`src/rtl/data_bus_pkg.sv`:
```
// rtl/data_bus_pkg.sv - shared types, FSM states and index-width helper for the data bus arbiter
package data_bus_pkg;

    typedef logic [7:0] data_t;

    typedef enum logic {
        IDLE  = 1'b0,
        GRANT = 1'b1
    } arb_state_t;

    // A single requester still needs a one-bit index port.
    function automatic int idx_width(input int n);
        return (n > 1) ? $clog2(n) : 1;
    endfunction

    localparam int DEF_N_REQ = 4;
    localparam int DEF_IDX_W = idx_width(DEF_N_REQ);

endpackage

```
`src/rtl/I.sv`:
```
// rtl/I.sv - shared data bus: P1 drives the data word, P2 consumes it
interface I;
    import data_bus_pkg::*;

    data_t data;

    modport P1 (output data);
    modport P2 (input  data);

endinterface

```
`src/rtl/rr_pick.sv`:
```
// rtl/rr_pick.sv - combinational round-robin pick: first requester at or after ptr, wrapping
module rr_pick
    import data_bus_pkg::*;
#(
    parameter int N = 4,
    parameter int W = idx_width(N)
) (
    input  logic [N-1:0] i_req,
    input  logic [W-1:0] i_ptr,
    output logic         o_found,
    output logic [W-1:0] o_idx
);

    logic [W-1:0] cand;

    // Scan from the farthest offset down so the nearest candidate wins last.
    always_comb begin
        o_found = 1'b0;
        o_idx   = '0;
        cand    = '0;
        for (int k = N - 1; k >= 0; k--) begin
            cand = W'((int'(i_ptr) + k) % N);
            if (i_req[cand]) begin
                o_found = 1'b1;
                o_idx   = cand;
            end
        end
    end

endmodule

```
`src/rtl/data_bus_rr_arbiter.sv`:
```
// rtl/data_bus_rr_arbiter.sv - round-robin burst arbiter sharing the P1 side of the data bus
module data_bus_rr_arbiter
    import data_bus_pkg::*;
#(
    parameter int    N_REQ      = 4,
    parameter int    MAX_BURST  = 4,
    parameter data_t IDLE_VALUE = 8'h00
) (
    input  logic                        i_clk,
    input  logic                        i_rst_n,
    input  logic [N_REQ-1:0]            i_req,
    input  data_t                       i_data [N_REQ],
    output logic [N_REQ-1:0]            o_ack,
    I.P1                                p1,
    output logic                        o_valid,
    output logic [idx_width(N_REQ)-1:0] o_grant,
    output logic                        o_busy
);

    localparam int GW = idx_width(N_REQ);
    localparam int CW = $clog2(MAX_BURST + 1);

    arb_state_t    state_q, state_d;
    logic [GW-1:0] ptr_q, ptr_d;
    logic [GW-1:0] grant_q, grant_d;
    logic [CW-1:0] cnt_q, cnt_d;
    data_t         data_q, data_d;
    logic          valid_q, valid_d;

    logic          pick_found;
    logic [GW-1:0] pick_idx;
    logic [GW-1:0] ptr_after_grant;
    logic [CW-1:0] cnt_inc;
    logic          xfer;

    rr_pick #(
        .N (N_REQ),
        .W (GW)
    ) u_pick (
        .i_req   (i_req),
        .i_ptr   (ptr_q),
        .o_found (pick_found),
        .o_idx   (pick_idx)
    );

    assign xfer            = (state_q == GRANT) && i_req[grant_q];
    assign cnt_inc         = cnt_q + 1'b1;
    assign ptr_after_grant = (grant_q == GW'(N_REQ - 1)) ? '0 : grant_q + 1'b1;

    always_comb begin
        o_ack = '0;
        if (xfer) begin
            o_ack[grant_q] = 1'b1;
        end
    end

    always_comb begin
        state_d = state_q;
        ptr_d   = ptr_q;
        grant_d = grant_q;
        cnt_d   = cnt_q;
        data_d  = data_q;
        valid_d = 1'b0;
        case (state_q)
            IDLE: begin
                if (pick_found) begin
                    grant_d = pick_idx;
                    cnt_d   = '0;
                    state_d = GRANT;
                end
            end
            GRANT: begin
                if (xfer) begin
                    data_d  = i_data[grant_q];
                    valid_d = 1'b1;
                    cnt_d   = cnt_inc;
                    if (cnt_inc == CW'(MAX_BURST)) begin
                        state_d = IDLE;
                        ptr_d   = ptr_after_grant;
                    end
                end else begin
                    // Requester went quiet mid-burst: give up the bus early.
                    state_d = IDLE;
                    ptr_d   = ptr_after_grant;
                end
            end
            default: state_d = IDLE;
        endcase
    end

    always_ff @(posedge i_clk or negedge i_rst_n) begin
        if (!i_rst_n) begin
            state_q <= IDLE;
            ptr_q   <= '0;
            grant_q <= '0;
            cnt_q   <= '0;
            data_q  <= IDLE_VALUE;
            valid_q <= 1'b0;
        end else begin
            state_q <= state_d;
            ptr_q   <= ptr_d;
            grant_q <= grant_d;
            cnt_q   <= cnt_d;
            data_q  <= data_d;
            valid_q <= valid_d;
        end
    end

    assign p1.data = data_q;
    assign o_valid = valid_q;
    assign o_grant = grant_q;
    assign o_busy  = (state_q == GRANT);

endmodule

```
`src/flat_wrapper.sv`:
```
// flat-port wrapper written by rule: the top's interface ports become plain ports
module data_bus_rr_arbiter_flat import data_bus_pkg::*;
#(
    parameter int    N_REQ      = 4,
    parameter int    MAX_BURST  = 4,
    parameter data_t IDLE_VALUE = 8'h00
)
  (i_clk, i_rst_n, i_req, i_data, o_ack, o_valid, o_grant, o_busy, p1_data);
  I p1_i ();
  input  logic i_clk;
  input  logic i_rst_n;
  input  logic [N_REQ-1:0] i_req;
  input  data_t i_data[N_REQ];
  output logic [N_REQ-1:0] o_ack;
  output logic o_valid;
  output logic [idx_width(N_REQ)-1:0] o_grant;
  output logic o_busy;
  output wire logic [$bits(p1_i.data)-1:0] p1_data;
  assign p1_data = p1_i.data;
  data_bus_rr_arbiter #(.N_REQ(N_REQ), .MAX_BURST(MAX_BURST), .IDLE_VALUE(IDLE_VALUE)) u_core (.i_clk(i_clk), .i_rst_n(i_rst_n), .i_req(i_req), .i_data(i_data), .o_ack(o_ack), .p1(p1_i), .o_valid(o_valid), .o_grant(o_grant), .o_busy(o_busy));
endmodule
```
`config.mk`:
```
export PLATFORM = asap7
export DESIGN_NAME = data_bus_rr_arbiter_flat
export DESIGN_NICKNAME = d
export VERILOG_FILES = /design/src/rtl/data_bus_pkg.sv /design/src/rtl/I.sv /design/src/rtl/rr_pick.sv /design/src/rtl/data_bus_rr_arbiter.sv /design/src/flat_wrapper.sv
export SDC_FILE = /design/constraint.sdc
export NUM_CORES = 1
export LEC_CHECK = 0
export BUFFER_PORTS_ARGS = -buffer_cell BUFx2_ASAP7_75t_R
export CAP_MARGIN = 0
export CELL_PAD_IN_SITES_DETAIL_PLACEMENT = 1
export CELL_PAD_IN_SITES_GLOBAL_PLACEMENT = 2
export CORE_MARGIN = 1.2
export CORE_UTILIZATION = 30
export CORNER = BC
export CTS_BUF_LIST = BUFx4_ASAP7_75t_R
export DETAILED_ROUTE_END_ITERATION = 12
export GPL_TIMING_DRIVEN = 0
export PLACE_DENSITY = 0.92
export SKIP_CTS_REPAIR_TIMING = 1
export SLEW_MARGIN = 20
export SYNTH_ARGS = -nofsm -noshare
export SYNTH_HDL_FRONTEND = slang
export SYNTH_SLANG_ARGS = --single-unit
```
`constraint.sdc`:
```
# times in ps, capacitances in fF
create_clock -name i_clk -period 270 [get_ports i_clk]
set_input_delay 27 -clock i_clk [delete_from_list [all_inputs] [get_ports i_clk]]
set_output_delay 27 -clock i_clk [all_outputs]
set_load 10 [all_outputs]
```
## Yosys cells after proc, flatten, opt, wreduce, memory -nomap -nowiden

Cells that the tools add are included.

| word-level totals | value |
|---|---|
| register bits after elaboration | 17 |
| input port bits | 38 |
| output and inout bits | 16 |
| logic and storage cells | 67 |

| operators by class | value |
|---|---|
| add/subtract/negate cells | 5 |
| order comparisons | 7 |
| eq/ne operators | 5 |
| muxes and demuxes | 36 |
| bitwise operators | 2 |
| reductions and logical operators | 6 |

Operators with widths:

| kind | number |
|---|---|
| binary-select mux 8 bit (select 2 bit) | 1 |
| 2-to-1 mux 8 bit | 2 |
| < comparator 2 x 3 -> 1 bit (second input constant) | 5 |
| 2-to-1 mux 1 bit | 15 |
| 2-to-1 mux 2 bit | 7 |
| binary-select mux 1 bit (select 2 bit) | 5 |
| AND reduction 2 bit | 4 |
| 2-to-1 mux 3 bit | 2 |
| one-hot mux 3 bit (2 select lines) | 1 |
| adder 2 x 1 -> 2 bit (second input constant) | 2 |
| adder 2 bit (second input constant) | 2 |
| 2-to-1 mux 4 bit | 1 |
| inequality test 2 bit (second input constant) | 2 |
| adder 3 x 1 -> 3 bit (second input constant) | 1 |
| == test 3 bit (second input constant) | 1 |
| greater-or-equal comparator 3 bit (second input constant) | 1 |
| NOT 2 -> 3 bit | 1 |
| demux 1 bit (select 2 bit) | 1 |
| == test 2 bit (second input constant) | 1 |
| greater-or-equal comparator 2 x 1 -> 1 bit (second input constant) | 1 |
| logical AND 1 bit | 2 |
| inequality test 2 x 1 -> 1 bit (second input constant) | 1 |
| one-hot mux 1 bit (2 select lines) | 1 |
| NOT 1 bit | 1 |

## Logic depth before layout (Yosys ltp)

| depth | value |
|---|---|
| depth in word-level cells | 9 |
| depth in mapped cells | 6 |
| mapped depth without buffers | 5 |

## Modules after synthesis

From an unflattened synthesis, not the netlist that was laid out.

| unflattened totals | value |
|---|---|
| cell total of the unflattened synthesis | 152 |
| area total of the unflattened synthesis | 18.517 µm² |

Modules (own cells, without submodules):

| module | instances | cells an instance | area an instance (µm²) | seq. area each (µm²) |
|---|---|---|---|---|
| data_bus_rr_arbiter | 1 | 138 | 17.248 | 6.444 |
| rr_pick | 1 | 14 | 1.268 | 0.000 |

## Least setup slack after synthesis

Ideal clock, no wire load.

| timing | value |
|---|---|
| kind | register -> output |
| from | register u_core.grant_q[0] (netlist: u_core.o_grant[0]) |
| to | output port o_ack[1] |
| data arrival time | 191.6 ps |
| path slack | 51.4 ps |
| stages on the path, launching flop included | 5 |
| path buffers | 2 |
| path through | DFFASRHQNx1 BUFx3 BUFx2 INVx1 AND3x1 |

| on the way | value |
|---|---|
| longest elaborated chain between the ends | 5 |
| elaborated cells on any way between the ends | 9 |
| those cells by class | order compare: 2; mux: 5; reduce/logical: 2 |

Ends and longest elaborated chain:

| what | RTL line | source |
|---|---|---|
| start: declaration | data_bus_rr_arbiter.sv:25 | `logic [GW-1:0] grant_q, grant_d;` |
| start signal: assignment | data_bus_rr_arbiter.sv:102 | `grant_q <= grant_d;` |
| < comparator 2 x 3 -> 1 bit (not written as such) or greater-or-equal comparator 2 x 1 -> 1 bit (tied branches) | data_bus_rr_arbiter.sv:53 | `o_ack[grant_q] = 1'b1;` |
| logical AND 1 bit (not written as such) | data_bus_rr_arbiter.sv:53 |  |
| 2-to-1 mux 1 bit (not written as such) | data_bus_rr_arbiter.sv:53 |  |
| demux 1 bit (select 2 bit) | data_bus_rr_arbiter.sv:53 |  |
| 2-to-1 mux 4 bit (*) | data_bus_rr_arbiter.sv:52 | `if (xfer) begin` |
| end: declaration | flat_wrapper.sv:14 | `output logic [N_REQ-1:0] o_ack;` |

Every way passes the cells marked *; elsewhere a longest branch is shown, timed or not. The select of a mux whose other input is x is not followed.

## Worst setup path after layout

| timing | value |
|---|---|
| from | register u_core.grant_q[1] (netlist: u_core.o_grant[1]) |
| to | output port o_ack[3] |

The elaborated chain is that of the path after synthesis.

==> key figures <==
Outcome
  • Status: finished, final reports clean

Synthesis
  • Cells after Synth: 160
  • Commonest cells in the netlist: INVx1, NAND2x1, OA211x2, DFFASRHQNx1, OR3x1
  • Synth top area share: roughly a third
  • Register area share after synthesis: about 34%
  • Top cells by area, synth: DFFASRHQNx1, OA211x2, NAND2x1, INVx1, OR3x1
  • Mean Syn Cell Area: 0.1180 sq um
  • Most numerous cell in the Yosys netlist: INVx1
  • Yosys top cell by area: DFFASRHQNx1
  • Synth warn: 1
  • Post-Synthesis Cell Area: between 15 and 20 sq um
  • Synth cell types: 27
  • Synth Flop Type: DFFASRHQNx1
  • Synthesized flop and latch total: 17
  • Async SR Flop Fraction: between 90% and 100%

Floorplanning
  • Overall die area: between 100 and 150 sq um
  • Initial core utilization: between 30% and 40%
  • Rows: 28
  • Core area: around 60 sq um
  • Ports: 54
  • Chip Width: 10.33 um
  • Die Height: 10.33 um

Global route
  • Total gr overflow: 0
  • GRT Overall Usage: approximately 5.7%
  • Largest net degree at the start of global routing: 18
  • First-pass GRT wire length: between 700 and 800 um
  • Vias in the first global route: approximately 1700

Route
  • WL M4: ~28 um
  • ANT nets after route: 0
  • Via-to-Cell Ratio: roughly 5.8
  • Wl on M2: 199 um
  • Drt pass-1 iters: 2
  • Iteration-0 DRC Markers: 32
  • WL M3: 223 um
  • Vias: 1682
  • Drc violations: 0
  • DR WL/cell: around 1.7 um
  • Wirelength, routed: 484 um

CTS
  • Clock transition at path regs: 15 ps
  • Clk buf depth: 2
  • Clock Latency Late Sink: 38 ps
  • Clock sinks: 17
  • H-tree depth: 1
  • CTS tree: done
  • Root buffer cell: BUFx4
  • TritonCTS Buffers: 3

Worst setup path
  • Reg2reg path depth: 6
  • CP arrival: 223 ps
  • Setup crit end kind: output port
  • CP startpoint: u_core.o_grant[1]
  • CP max FO: 6
  • Worst endpoint required time: about 240 ps
  • CP startpoint kind: flop
  • Worst R2R Start: u_core.o_grant[0]
  • CP Class: flop to output port

STA
  • RSZ-0062 raised after global routing: false
  • Slew Limit Fails: 0
  • Crit path time final: approximately 250 ps
  • Endpoints failing hold: 0
  • Final setup violation count: 0
  • Slew of the pin with the lowest slew margin: ~58 ps
  • Setup TNS: 0 ps
  • Period utilization: approximately 90%
  • Fmax: between 3000 and 4000 MHz
  • Setup Skew: roughly 1.8 ps
  • Slew Limit Headroom: 81.98%

Flow run
  • Max cap viols: 0

Final layout
  • Fin nets: approximately 270
  • Share of cells above drive strength 1: around 40%
  • Area grow syn2layout: 35.37%
  • Diodes inserted: 0

Pwr
  • Max IR drop VDD: 5.654 mV
  • Leakage dissipation: about 13 nW
  • Total power: 0.9222 mW
  • P per Cell Area: roughly 36000 mW/mm^2

Placement
  • GP Congestion: between 0.5 and 0.6
  • Port buffer count: 53
  • DP HPWL: slightly below 400 um

Worst hold path
  • Worst Hold Class: input pin to async pin
-- critical path, stage by stage (launching register included) --
cell and delay [ps]:
DFFASRHQNx1 52, INVx2 9, OA211x2 30, OR3x2 32, INVx3 14, AND3x1 20
BUFx2 26
-- area by class of cell --
class | count | area [sq um]
Clock buffer | 4 | 0.4082
Multi-Input combinational cell | 94 | 9.696
Buffer | 9 | 0.9477
Sequential cell | 17 | 6.444
Inverter | 39 | 1.750
Tie cell | 17 | 0.7436
Tap cell | 56 | 1.633
Fill cell | 452 | 34.04
Timing Repair Buffer | 54 | 3.937
-- state kept, by name, indices dropped and copies added, names as in the netlist --
| register | cells |
|---|---|
| u_core.p1.data | 8 |
| u_core.o_grant | 2 |
| u_core.cnt_q | 3 |
| u_core.ptr_q | 2 |
| u_core.o_valid | 1 |
| u_core.o_busy | 1 |
-- kinds of logic after synthesis --
kind of cell | share of synthesized area, %
AND/OR/NAND/NOR | 23.71
buffers and inverters | 14.29
AO/OA/AOI/OAI | 26.80
flip-flops | 34.13
XOR/XNOR | 0.8494
other | 0.2317
-- through the flow --
step	worst slack, ps	hold slack, ps	utilization [%]	instances	instance area, sq um
finish	19.93	5.976	42.88	290	25.56
global route	11.37	7.436	42.88	290	25.56
CTS	18.83	-4.878	42.76	289	25.49
detailed placement	61.40	34.93	42.07	285	25.08
global placement	61.64	34.86	42.07	285	25.08
floorplan	51.43	10.10	-	176	19.58
-- where the power goes --
group | internal, mW | switching [mW] | total (mW)
combinational | 0.255 | 0.390 | 0.645
sequential | 0.166 | 0.0460 | 0.212
clock | 0.0354 | 0.0304 | 0.0658
-- path summary, 6_finish.rpt --
| kind | end | slack, ps |
|---|---|---|
| min in group i_clk | u_core.o_grant[1] | 24 |
| worst max-delay path | o_ack[3] | 20 |
| max in group asynchronous | u_core.cnt_q[0] | 252 |
| worst min-delay path | u_core.p1.data[7] | 6 |
| worst max register to register | u_core.p1.data[2] | 82 |
| worst min register to register | u_core.p1.data[1] | 38 |
-- layer usage --
metal,vias to the layer above,share of wire [%],global-route usage [%]
M7,-,0,0
M6,0,0,0
M5,0,6.6,2.930
M4,33,5.8,1.190
M3,81,46,10.51
M2,904,41,12.95
M1,664,-,-
-- cells in the final DEF (no fill, tap or decap), drive strengths merged, types with 3 or more instances in the layout --
cell       synthesis  layout
AO21               7       7
AND3               7       7
TIEHI              1      17
INV               39      39
OR4                3       3
DFFASRHQN         17      17
NAND2             20      20
AND4               3       3
OA211             19      19
OAI21              9       9
BUF                9      67
OR3               14      14
(Power assumes the default switching activity.)
